===== src/rtl/cdb_arbiter_if.sv =====
// Handshake between the completing functional units and the CDB arbiter,
// plus the registered CDB broadcast that the arbiter drives back out.
interface cdb_arbiter_if #(
    parameter int N_FU  = 4,
    parameter int TAG_W = 6
);
    localparam int FU_W = (N_FU > 1) ? $clog2(N_FU) : 1;

    typedef struct packed {
        logic [TAG_W-1:0] tag;
        logic             ready;
        logic             valid;
    } tag_t;

    logic [N_FU-1:0]       fu_valid;
    logic [N_FU*TAG_W-1:0] fu_tag;
    logic [N_FU-1:0]       fu_ready;
    tag_t                  cdb;
    logic [FU_W-1:0]       cdb_fu;

    modport master (output fu_valid, fu_tag, input fu_ready, cdb, cdb_fu);
    modport slave  (input fu_valid, fu_tag, output fu_ready, cdb, cdb_fu);
endinterface


===== src/rtl/cdb_arbiter.sv =====
// Per-FU completion FIFOs feeding a round-robin arbiter that broadcasts one
// tag per cycle on the registered CDB.
module cdb_arbiter #(
    parameter int N_FU      = 4,
    parameter int BUF_DEPTH = 2,
    parameter int TAG_W     = 6
) (
    input  logic         clock,
    input  logic         reset,
    input  logic         squash,
    cdb_arbiter_if.slave bus
);
    localparam int FU_W  = (N_FU > 1) ? $clog2(N_FU) : 1;
    localparam int PTR_W = $clog2(BUF_DEPTH);
    localparam int CNT_W = $clog2(BUF_DEPTH) + 1;

    logic [TAG_W-1:0] mem_q    [N_FU][BUF_DEPTH];
    logic [TAG_W-1:0] mem_d    [N_FU][BUF_DEPTH];
    logic [PTR_W-1:0] rd_ptr_q [N_FU];
    logic [PTR_W-1:0] rd_ptr_d [N_FU];
    logic [PTR_W-1:0] wr_ptr_q [N_FU];
    logic [PTR_W-1:0] wr_ptr_d [N_FU];
    logic [CNT_W-1:0] count_q  [N_FU];
    logic [CNT_W-1:0] count_d  [N_FU];

    logic [FU_W-1:0]  rr_ptr_q, rr_ptr_d;
    logic [FU_W-1:0]  cdb_fu_q, cdb_fu_d;
    logic [TAG_W-1:0] cdb_tag_q, cdb_tag_d;
    logic             cdb_valid_q, cdb_valid_d;

    logic [TAG_W-1:0] in_tag [N_FU];
    logic [N_FU-1:0]  eligible;
    logic [N_FU-1:0]  ready;
    logic [N_FU-1:0]  push;
    logic [N_FU-1:0]  pop;

    logic             grant_valid;
    logic [FU_W-1:0]  grant_idx;
    logic [FU_W:0]    scan_idx;

    genvar gi;
    generate
        for (gi = 0; gi < N_FU; gi++) begin : g_fu
            assign in_tag[gi]   = bus.fu_tag[gi*TAG_W +: TAG_W];
            assign eligible[gi] = (count_q[gi] != '0);
            // Ready looks only at the registered count, so a full FIFO popped
            // this cycle still refuses the handoff until the next cycle.
            assign ready[gi]    = (count_q[gi] < CNT_W'(BUF_DEPTH));
            assign push[gi]     = bus.fu_valid[gi] & ready[gi] & ~squash;
            assign pop[gi]      = grant_valid && (grant_idx == FU_W'(gi));
        end
    endgenerate

    assign bus.fu_ready = ready;
    assign bus.cdb      = {cdb_tag_q, cdb_valid_q, cdb_valid_q};
    assign bus.cdb_fu   = cdb_fu_q;

    // Scan rr_ptr, rr_ptr+1, ... (mod N_FU) and take the first non-empty FIFO.
    always_comb begin
        grant_valid = 1'b0;
        grant_idx   = '0;
        scan_idx    = '0;
        for (int k = 0; k < N_FU; k++) begin
            scan_idx = {1'b0, rr_ptr_q} + (FU_W+1)'(k);
            if (scan_idx >= (FU_W+1)'(N_FU)) begin
                scan_idx = scan_idx - (FU_W+1)'(N_FU);
            end
            if (!grant_valid && eligible[scan_idx[FU_W-1:0]]) begin
                grant_valid = 1'b1;
                grant_idx   = scan_idx[FU_W-1:0];
            end
        end
    end

    always_comb begin
        mem_d       = mem_q;
        rd_ptr_d    = rd_ptr_q;
        wr_ptr_d    = wr_ptr_q;
        count_d     = count_q;
        rr_ptr_d    = rr_ptr_q;
        cdb_fu_d    = cdb_fu_q;
        cdb_tag_d   = '0;
        cdb_valid_d = 1'b0;
        if (squash) begin
            for (int i = 0; i < N_FU; i++) begin
                rd_ptr_d[i] = '0;
                wr_ptr_d[i] = '0;
                count_d[i]  = '0;
            end
        end else begin
            for (int i = 0; i < N_FU; i++) begin
                if (push[i]) begin
                    mem_d[i][wr_ptr_q[i]] = in_tag[i];
                    wr_ptr_d[i]           = wr_ptr_q[i] + PTR_W'(1);
                end
                if (pop[i]) begin
                    rd_ptr_d[i] = rd_ptr_q[i] + PTR_W'(1);
                end
                unique case ({push[i], pop[i]})
                    2'b10:   count_d[i] = count_q[i] + CNT_W'(1);
                    2'b01:   count_d[i] = count_q[i] - CNT_W'(1);
                    default: count_d[i] = count_q[i];
                endcase
            end
            if (grant_valid) begin
                cdb_tag_d   = mem_q[grant_idx][rd_ptr_q[grant_idx]];
                cdb_valid_d = 1'b1;
                cdb_fu_d    = grant_idx;
                rr_ptr_d    = (grant_idx == FU_W'(N_FU - 1)) ? '0 : grant_idx + FU_W'(1);
            end
        end
    end

    // Storage carries no reset; emptiness is tracked by the counters alone.
    always_ff @(posedge clock) begin
        mem_q <= mem_d;
    end

    always_ff @(posedge clock) begin
        if (!reset) begin
            for (int i = 0; i < N_FU; i++) begin
                rd_ptr_q[i] <= '0;
                wr_ptr_q[i] <= '0;
                count_q[i]  <= '0;
            end
            rr_ptr_q    <= '0;
            cdb_fu_q    <= '0;
            cdb_tag_q   <= '0;
            cdb_valid_q <= 1'b0;
        end else begin
            rd_ptr_q    <= rd_ptr_d;
            wr_ptr_q    <= wr_ptr_d;
            count_q     <= count_d;
            rr_ptr_q    <= rr_ptr_d;
            cdb_fu_q    <= cdb_fu_d;
            cdb_tag_q   <= cdb_tag_d;
            cdb_valid_q <= cdb_valid_d;
        end
    end
endmodule


===== src/flat_wrapper.sv =====
// flat-port wrapper written by rule: the top's interface ports become plain ports
module cdb_arbiter_flat 
#(
    parameter int N_FU      = 4,
    parameter int BUF_DEPTH = 2,
    parameter int TAG_W     = 6
)
  (clock, reset, squash, bus_fu_valid, bus_fu_tag, bus_fu_ready, bus_cdb, bus_cdb_fu);
  cdb_arbiter_if #(.N_FU(N_FU), .TAG_W(TAG_W)) bus_i ();
  input  logic clock;
  input  logic reset;
  input  logic squash;
  input wire logic [$bits(bus_i.fu_valid)-1:0] bus_fu_valid;
  input wire logic [$bits(bus_i.fu_tag)-1:0] bus_fu_tag;
  output wire logic [$bits(bus_i.fu_ready)-1:0] bus_fu_ready;
  output wire logic [$bits(bus_i.cdb)-1:0] bus_cdb;
  output wire logic [$bits(bus_i.cdb_fu)-1:0] bus_cdb_fu;
  assign bus_i.fu_valid = bus_fu_valid;
  assign bus_i.fu_tag = bus_fu_tag;
  assign bus_fu_ready = bus_i.fu_ready;
  assign bus_cdb = bus_i.cdb;
  assign bus_cdb_fu = bus_i.cdb_fu;
  cdb_arbiter #(.N_FU(N_FU), .BUF_DEPTH(BUF_DEPTH), .TAG_W(TAG_W)) u_core (.clock(clock), .reset(reset), .squash(squash), .bus(bus_i));
endmodule

===== config.mk =====
export PLATFORM = asap7
export DESIGN_NAME = cdb_arbiter_flat
export DESIGN_NICKNAME = d
export VERILOG_FILES = /design/src/rtl/cdb_arbiter_if.sv /design/src/rtl/cdb_arbiter.sv /design/src/flat_wrapper.sv
export SDC_FILE = /design/constraint.sdc
export NUM_CORES = 1
export LEC_CHECK = 0
export BUFFER_PORTS_ARGS = -buffer_cell BUFx2_ASAP7_75t_R
export CORE_MARGIN = 1
export CORE_UTILIZATION = 59
export CORNER = BC
export DETAILED_ROUTE_END_ITERATION = 7
export GPL_ROUTABILITY_DRIVEN = 0
export PLACE_DENSITY = 0.92
export SYNTH_ARGS = -nofsm -noshare
export SYNTH_HDL_FRONTEND = slang
export SYNTH_SLANG_ARGS = --single-unit

===== constraint.sdc =====
# times in ps, capacitances in fF
create_clock -name clock -period 275 [get_ports clock]
set_input_delay 55 -clock clock [delete_from_list [all_inputs] [get_ports clock]]
set_output_delay 55 -clock clock [all_outputs]
set_load 1 [all_outputs]

==> qor.yml, run 1 <==
logic_synthesis:
  yosysMostFrequentCell: "DFFHQNx1"
  syn_area_per_cell_um2: 0.1286
  ys_seq_elements: 75
  synth-async-reset-ratio: 0
  ys_top_cells_by_area: "DFFHQNx1, AO21x1, NOR2x1, OA211x2, NAND2x1"
  synthesis.area_um2: 51.19
  synth_seq_area_share: 0.4272
  synth_nets: 429
  yosysTopAreaCell: "DFFHQNx1"
  synth_common_cells: "DFFHQNx1, AO21x1, NOR2x1"
  syn_inst: 398
  synth_top_area_frac: 0.4272
  yosysUniqueCellTypes: 27
  yosysWarnings: 1
  synthFlopType: "DFFHQNx1"
drt:
  postRouteAntennaNets: 0
  wire_per_inst_um: 1.757
  top_layer: "M5"
  drc: 0
  viasPerCell: 6.729
  dr_wl_m3_um: 461
  wl_um: 896
  vias: 3432
  drt-m2-wl_um: 336
  m4_length_um: 74
  first_pass_iters: 2
  drtIter0Drc: 70
grt:
  grt_max_degree: 41
  grt_pass1_vias: 3274
  grt_overflow: 0
  grt_pass1_wl_um: 1466
  grt.total_usage: 0.09072
clocking:
  root_buffer: "BUFx2"
  cts_buffer_depth: 2
  clk_pin_slew_ps: 31
  tritoncts: "done"
  cts_setup_buffers: 0
  cts_sinks: 75
  cts_resized: 0
  htreeDepth: 3
  cts_hold_buf: 0
  clock_latency_ps: 48
  cts_made_buffers: 9
power:
  ir_worst_vdd_v: 0.007752
  leakage_nw: 35.83
  powerDensity_nw_per_um2: 22730
placed_design:
  port_buffers: 44
  post-dp-hpwl_um: 676.6
  placed_area_um2: 55.30
  pre_cts_ws_ps: 18.94
timing:
  skew_ps: 5.001
  clock.fmax_mhz: 3886
  layout_setup_ws_ps: 17.64
  finalMaxSlewViolations: 0
  fin_crit_ps: 257.4
  slew_headroom: 0.7444
  final.period_utilization: 0.9359
  setup_viol: 0
  hold_viol_final: 0
  setup-tns-final_ps: 0
  worstMarginPinSlew_ps: 81.79
  rsz0062_at_grt: "false"
die:
  die_x_um: 11.31
  ios: 45
  start_util: 0.6004
  dieHeight_um: 11.31
  core_um2: 85.26
  rows: 34
  die-area_um2: 128.0
layout:
  design_area_um2: 57.77
  fin_nets: 468
  antennaDiodeCount: 0
  seq_area_um2: 21.87
  area_growth_pct: 12.85
  drive_gt1_frac: 0.3326
  n_fill_cell: 428
  multi_input_area_um2: 26.08
critical_path:
  reg2regPathDepth: 7
  arrival_ps: 303
  critical_path_class: "flip-flop to flip-flop"
  worstSetupStartpointType: "flip-flop"
  cp.required_ps: 321
  rrSetupSlack_ps: 18
  rr_startpoint: "u_core.count_q[6]"
  worstReg2RegEnd: "u_core.cdb_tag_q[2]"
  startpoint: "u_core.count_q[6]"
  path_max_fanout: 16
  end_kind: "flip-flop"
min_path:
  hp-class: "input pin to flip-flop"
  hold_start: "bus_fu_tag[10]"
  hold_depth: 2
  min_to: "u_core.mem_q[34]"
outcome:
  outcome: "finished clean"
flow_run:
  drv_cap: 0
[per-layer routing]
layer,up-vias,global-route usage
M1,1405,-
M2,1832,0.1919
M3,166,0.1935
M4,29,0.02827
M5,0,0.02765
M6,0,0
M7,-,0
[sequential cells by signal, summed over array words and instances (netlist names)]
signal,flops
u_core.cdb_tag_q,6
u_core.wr_ptr_q,4
u_core.count_q,8
u_core.bus.cdb_fu,2
u_core.mem_q,48
u_core.rd_ptr_q,4
u_core.rr_ptr_q,2
u_core.cdb_valid_q,1
[cells in the final DEF (no fill, tap or decap), types with 9 or more instances in the layout]
cell type and n:
INVx1 38, DFFHQNx1 75, AO21x1 62, OR2x2 9, XNOR2x2 10, NAND2x1 27, BUFx2 54, AND2x2 20
OA211x2 30, OA21x2 9, NOR2x1 53
[report_power, final]
part / switching (W) / internal, W
clock network: 0.000156 / 0.000200
logic: 0.000160 / 0.000204
registers: 0.0000630 / 0.000531
total: 0.000379 / 0.000935
[layout make-up]
| cell class | instances | share of cell area |
|---|---|---|
| Clock buffer | 14 | 0.03584 |
| Timing Repair Buffer | 49 | 0.06411 |
| Inverter | 38 | 0.02877 |
| Tap cell | 68 | 0.03433 |
| Clock inverter | 2 | 0.006815 |
| Sequential cell | 75 | 0.3786 |
| Multi-Input combinational cell | 264 | 0.4515 |
[cells by family (layout without fill, tap and decap cells)]
| logic type | after synthesis | after routing | synth area share |
|---|---|---|---|
| AND/OR/NAND/NOR | 134 | 134 | 0.2355 |
| flip-flops | 75 | 75 | 0.4272 |
| XOR/XNOR | 11 | 11 | 0.03446 |
| AO/OA/AOI/OAI | 119 | 119 | 0.2395 |
| buffers and inverters | 59 | 103 | 0.06323 |
[per-stage QoR]
stage               power [W]    util  hold slack [ps]  cells
floorplan           0.0009250       -            45.14    398
global placement    0.0009642  0.6486            46.01    494
detailed placement  0.0009704  0.6486            46.03    494
CTS                  0.001313  0.6775            17.71    510
global route         0.001346  0.6775            15.11    510
finish               0.001313  0.6775            18.05    510
[how the worst max path moves through the flow]
stage	end	slack (ps)	depth (start not counted)
finish	u_core.cdb_tag_q[2]	18	7
global placement	u_core.cdb_tag_q[4]	25	7
floorplan	u_core.cdb_tag_q[0]	8	7
detailed placement	u_core.cdb_tag_q[5]	19	7
CTS	u_core.cdb_tag_q[2]	22	7
global route	u_core.cdb_tag_q[2]	11	7
[critical path: stages (launching register included)]
cell      delay [ps]
DFFHQNx1          62
AO21x1            22
AO21x1            20
AO21x1            29
NAND2x1           32
OA211x2           42
OR3x1             20
OA211x2           25
No activity file was read; power rests on OpenSTA's default activity.
==> inputs of run 2 (changes only) <==
ABC_AREA = 1   (was unset)
CORE_UTILIZATION = 60   (was 59)
==> run 2 against run 1 <==
Effect of this change:
- sequential cell count stayed put
- worst hold slack better by 0.075 ps
- non-clock buffer count is 50 higher
- routed wire length is 36% higher
- utilization is 4.4 points higher
- setup slack worse by 17 ps
- critical endpoint is now u_core.count_q[4]
- first-iteration DRC count is 26% higher
- sequential power is 22% higher
- clock power is 14% lower
==> qor.yml, run 2 <==
drt:
  viasPerCell: 6.560
  postRouteAntennaNets: 0
  vias: 4395
  m4_length_um: 102
  wire_per_inst_um: 1.824
  wl_um: 1222
  first_pass_iters: 4
  drtIter0Drc: 88
  drc: 0
  drt-m2-wl_um: 405
  dr_wl_m3_um: 681
die:
  core_um2: 102.0
  ios: 45
  rows: 37
  dieHeight_um: 12.26
  die_x_um: 12.26
  start_util: 0.6200
  die-area_um2: 150.4
critical_path:
  cp.required_ps: 317
  reg2regPathDepth: 13
  arrival_ps: 316
  rr_startpoint: "u_core.rr_ptr_q[0]"
  critical_path_class: "flip-flop to flip-flop"
  path_delay_family: "simple AND/OR/NAND/NOR gates"
  worstSetupStartpointType: "flip-flop"
  worstReg2RegEnd: "u_core.count_q[4]"
  end_kind: "flip-flop"
  path_max_fanout: 6
  rrSetupSlack_ps: 0.8
  worst_path_most_repeated_cell: "NOR2x1"
  cp_cell_sequence: "BUFx6f > AOI21x1 > INVx2 > NAND2x1 > NOR2x1 > NOR2x1 > NOR2x1 > AOI21x1 > BUFx6f > NAND2x1 > XOR2x2 > XOR2x2 > NOR2x1"
  cp_slowest_cell: "DFFHQNx1"
  slowest_delay_ps: 44
  cp_num_buf_inv: 3
min_path:
  hold_depth: 2
  hp-class: "input pin to flip-flop"
  min_to: "u_core.rr_ptr_q[1]"
  hold_start: "reset"
clocking:
  cts_made_buffers: 9
  cts_sinks: 75
  htreeDepth: 3
  cts_hold_buf: 0
  clk_pin_slew_ps: 30
  cts_buffer_depth: 2
  root_buffer: "BUFx2"
  tritoncts: "done"
  clock_latency_ps: 48
layout:
  drive_gt1_frac: 0.3440
  antennaDiodeCount: 0
  layout.cells.non_filler: 670
  reg_top3: "u_core.mem_q (48), u_core.count_q (8), u_core.cdb_tag_q (6)"
  final_cell_mix: "NAND2x1, DFFHQNx1, NOR2x1"
  mostFrequentLayoutCell: "NAND2x1"
  largest_register: "u_core.mem_q"
  fin_nets: 622
  largest_register_ffs: 48
  area_growth_pct: 16.37
logic_synthesis:
  ys_seq_elements: 75
  synth-async-reset-ratio: 0
  synth_seq_area_share: 0.3459
  ys_top_cells_by_area: "DFFHQNx1, NAND2x1, OA21x2, OAI21x1, NOR2x1"
  yosysMostFrequentCell: "NAND2x1"
  synth_common_cells: "NAND2x1, DFFHQNx1, NOR2x1"
  synthFlopType: "DFFHQNx1"
  syn_area_per_cell_um2: 0.1249
  yosysTopAreaCell: "DFFHQNx1"
  yosysUniqueCellTypes: 28
  synth_nets: 537
  syn_inst: 506
  synthesis.area_um2: 63.22
  synth_top_area_frac: 0.3459
  yosysWarnings: 1
power:
  power.total_w: 0.003055
  leakage_nw: 48.37
  powerDensity_nw_per_um2: 41520
  ir_worst_vdd_v: 0.01432
placed_design:
  post-dp-hpwl_um: 933.3
  pre_cts_ws_ps: -3.985
  port_buffers: 44
  dp_cells: 634
timing:
  rsz0062_at_grt: "true"
  worstMarginPinSlew_ps: 85.66
  setup-tns-final_ps: 0
  setup_viol: 0
  layout_setup_ws_ps: 0.7957
  fin_crit_ps: 274.2
  hold_viol_final: 0
  clock.fmax_mhz: 3647
  final.period_utilization: 0.9971
  slew_headroom: 0.7323
  holdWs_ps: 18.12
  skew_ps: 3.948
  finalMaxSlewViolations: 0
outcome:
  outcome: "finished clean"
flow_run:
  drv_cap: 0
grt:
  grt_pass1_wl_um: 1986
  grt_max_degree: 14
  grt_overflow: 0
  grt_pass1_vias: 4342
  grt.total_usage: 0.1027
## run 2: through the flow
step,area (um2),utilization
finish,73.57,0.7216
global route,73.57,0.7216
CTS,72.58,0.7119
detailed placement,69.65,0.6831
global placement,69.65,0.6831
floorplan,63.22,-
## run 2: area by class of cell
| type | count | area (um2) |
|---|---|---|
| multi-input cells | 358 | 36.83 |
| fillers | 497 | 28.39 |
| flip-flops and latches | 75 | 21.87 |
| repair buffers | 99 | 8.602 |
| inverters | 48 | 2.231 |
| well taps | 74 | 2.158 |
| clock buffers | 12 | 1.560 |
| clock inverters | 4 | 0.3208 |
## run 2: how the worst max path moves through the flow
stage | startpoint | to | cells after the start
floorplan | u_core.rr_ptr_q[0] | u_core.count_q[3] | 13
global placement | u_core.rr_ptr_q[0] | u_core.cdb_tag_q[4] | 14
detailed placement | u_core.rr_ptr_q[0] | u_core.cdb_tag_q[4] | 14
CTS | u_core.rr_ptr_q[0] | u_core.cdb_tag_q[2] | 14
global route | u_core.rr_ptr_q[0] | u_core.cdb_tag_q[5] | 14
finish | u_core.rr_ptr_q[0] | u_core.count_q[4] | 13
## run 2: what timing repair did
item | CTS | global route
setup buffers | 8 | 9
endpoints found under the setup margin | 10 | 14
cloned | 2 | 1
pin swaps | 8 | 12
resized for setup | 5 | 5
## run 2: cells by family (layout without fill, tap and decap cells)
group	after synthesis	count (layout)	synth area share
buf+inv	73	163	0.07334
compound gates	156	156	0.2710
xor+xnor	8	8	0.02030
flops	75	75	0.3459
simple gates	194	194	0.2894
## run 2: per-layer routing
metal	part of all wire	track usage
M2	0.33	0.2041
M3	0.56	0.2340
M4	0.083	0.02845
M5	0.027	0.02804
M6	0	0
M7	0	0
## run 2: report_power, final
part,total [W],switching [W],internal (W)
Clock,0.000305,0.000155,0.000151
Combinational,0.00202,0.00116,0.000863
Sequential,0.000726,0.000108,0.000618
Total,0.00305,0.00142,0.00163
## run 2: worst register-to-register path, stage by stage, from the launching register on
cell,delay (ps)
DFFHQNx1,44
BUFx6f,21
AOI21x1,21
INVx2,12
NAND2x1,13
NOR2x1,14
NOR2x1,16
NOR2x1,16
AOI21x1,31
BUFx6f,20
NAND2x1,9
XOR2x2,26
XOR2x2,20
NOR2x1,7
==> inputs of run 3 (changes only) <==
RECOVER_POWER = 25   (was unset)
==> run 3 against run 2 <==
Effect of this change:
- cell area is essentially flat
- final cell count unchanged
- first-iteration DRC count did not move
- sequential power about the same
==> qor.yml, run 3 (synthesized netlist as in run 2, its figures left out) <==
outcome:
  outcome: "finished clean"
power:
  clockPowerShare: 0.100
  switching_share: 0.4660
  combPwrFrac: 0.662
  powerDensity_nw_per_um2: 41520
  power_frac_seq: 0.238
  p_sw_w: 0.001423
  leakage_nw: 48.27
  intPower_w: 0.001631
  ir_worst_vdd_v: 0.01432
critical_path:
  arrival_ps: 316
  rrSetupSlack_ps: 0.8
  startpoint: "u_core.rr_ptr_q[0]"
  reg2regPathDepth: 13
  rr_startpoint: "u_core.rr_ptr_q[0]"
  cp.required_ps: 317
  worstSetupStartpointType: "flip-flop"
  critical_path_class: "flip-flop to flip-flop"
  cp-endpoint: "u_core.count_q[4]"
  worstReg2RegEnd: "u_core.count_q[4]"
  path_max_fanout: 6
  end_kind: "flip-flop"
timing:
  hold_viol_final: 0
  setup_viol: 0
  skew_ps: 3.955
  finalMaxSlewViolations: 0
  holdWs_ps: 18.12
  clock.fmax_mhz: 3647
  worstMarginPinSlew_ps: 85.66
  rsz0062_at_grt: "true"
  final.period_utilization: 0.9971
  slew_headroom: 0.7323
  fin_crit_ps: 274.2
  setup-tns-final_ps: 0
placed_design:
  placed_area_um2: 69.65
  port_buffers: 44
  post-dp-hpwl_um: 933.3
layout:
  largest_register_ffs: 48
  utilization: 0.7213
  antennaDiodeCount: 0
  reg_top3: "u_core.mem_q (48), u_core.count_q (8), u_core.cdb_tag_q (6)"
  largest_register: "u_core.mem_q"
  final_cell_mix: "NAND2x1, DFFHQNx1, NOR2x1"
  drive_gt1_frac: 0.3440
  n_fill_cell: 496
  fin_nets: 622
  design_area_um2: 73.54
  mostFrequentLayoutCell: "NAND2x1"
  seq_area_um2: 21.87
  area_growth_pct: 16.33
  multi_input_area_um2: 36.83
grt:
  grt_pass1_wl_um: 1986
  grt_overflow: 0
  grt_max_degree: 14
  grt_pass1_vias: 4342
  grt.total_usage: 0.1027
drt:
  wl_um: 1222
  first_pass_iters: 4
  wire_per_inst_um: 1.824
  vias: 4393
  drtIter0Drc: 88
  postRouteAntennaNets: 0
  viasPerCell: 6.557
  drc: 0
die:
  die_x_um: 12.26
  rows: 37
  core_um2: 102.0
  ios: 45
  die-area_um2: 150.4
  dieHeight_um: 12.26
  start_util: 0.6200
clocking:
  tritoncts: "done"
  clock_latency_ps: 48
  root_buffer: "BUFx2"
  clk_pin_slew_ps: 30
  cts_buffer_depth: 2
  cts_sinks: 75
  cts_made_buffers: 9
  htreeDepth: 3
min_path:
  hp-class: "input pin to flip-flop"
flow_run:
  drv_cap: 0
[run 3: worst min path at each step]
stage / from / endpoint / slack [ps] / cells past startpoint
final: reset / u_core.rr_ptr_q[1] / 18 / 2
after global placement: u_core.mem_q[28] / u_core.mem_q[28] / 46 / 2
after detailed placement: u_core.mem_q[40] / u_core.mem_q[40] / 46 / 2
after global routing: reset / u_core.rr_ptr_q[1] / 15 / 2
after floorplan: u_core.mem_q[10] / u_core.mem_q[10] / 45 / 2
after CTS: reset / u_core.rr_ptr_q[1] / 17 / 2
[run 3: repair_timing]
item	CTS	global route
gates cloned	2	1
gates resized for setup	5	5
endpoints found under the setup margin	10	14
hold buffers	0	0
pin swaps	8	12
setup buffers	8	9
[run 3: layout make-up]
cell class / count / share of cell area
clock buffers: 12 / 0.02121
clock inverters: 4 / 0.004362
inverters: 48 / 0.03033
multi-input cells: 358 / 0.5008
flip-flops and latches: 75 / 0.2974
well taps: 74 / 0.02934
repair buffers: 99 / 0.1166
[run 3: critical path: stages (launching register included)]
cell	delay, ps
DFFHQNx1	44
BUFx6f	20
AOI21x1	21
INVx2	11
NAND2x1	12
NOR2x1	14
NOR2x1	15
NOR2x1	15
AOI21x1	30
BUFx6f	20
NAND2x1	9
XOR2x2	26
XOR2x2	19
NOR2x1	7
[run 3: power by group through the flow]
| stage | combinational, W | sequential, W | clock [W] |
|---|---|---|---|
| finish | 0.00202 | 0.000726 | 0.000305 |
| global route | 0.00210 | 0.000733 | 0.000318 |
| CTS | 0.00194 | 0.000727 | 0.000307 |
| detailed placement | 0.00186 | 0.000744 | 0 |
| global placement | 0.00184 | 0.000742 | 0 |
| floorplan | 0.00162 | 0.000726 | 0 |
[run 3: metal layers]
layer  wire [um]  track usage  share of wire  vias up
M7             0            0              0        -
M2           405       0.2041           0.33     2318
M6             0            0              0        0
M1             -            -              -     1801
M4           102      0.02845          0.083       42
M5            33      0.02804          0.027        0
M3           680       0.2340           0.56      232
[run 3: metrics by stage]
| stage | worst slack [ps] | total power [W] | cells |
|---|---|---|---|
| final | 0.7957 | 0.003054 | 670 |
| after global routing | -8.151 | 0.003152 | 670 |
| after CTS | 0.1298 | 0.002969 | 660 |
| after detailed placement | -3.985 | 0.002607 | 634 |
| after global placement | 1.087 | 0.002580 | 634 |
| after floorplan | -0.6616 | 0.002349 | 506 |
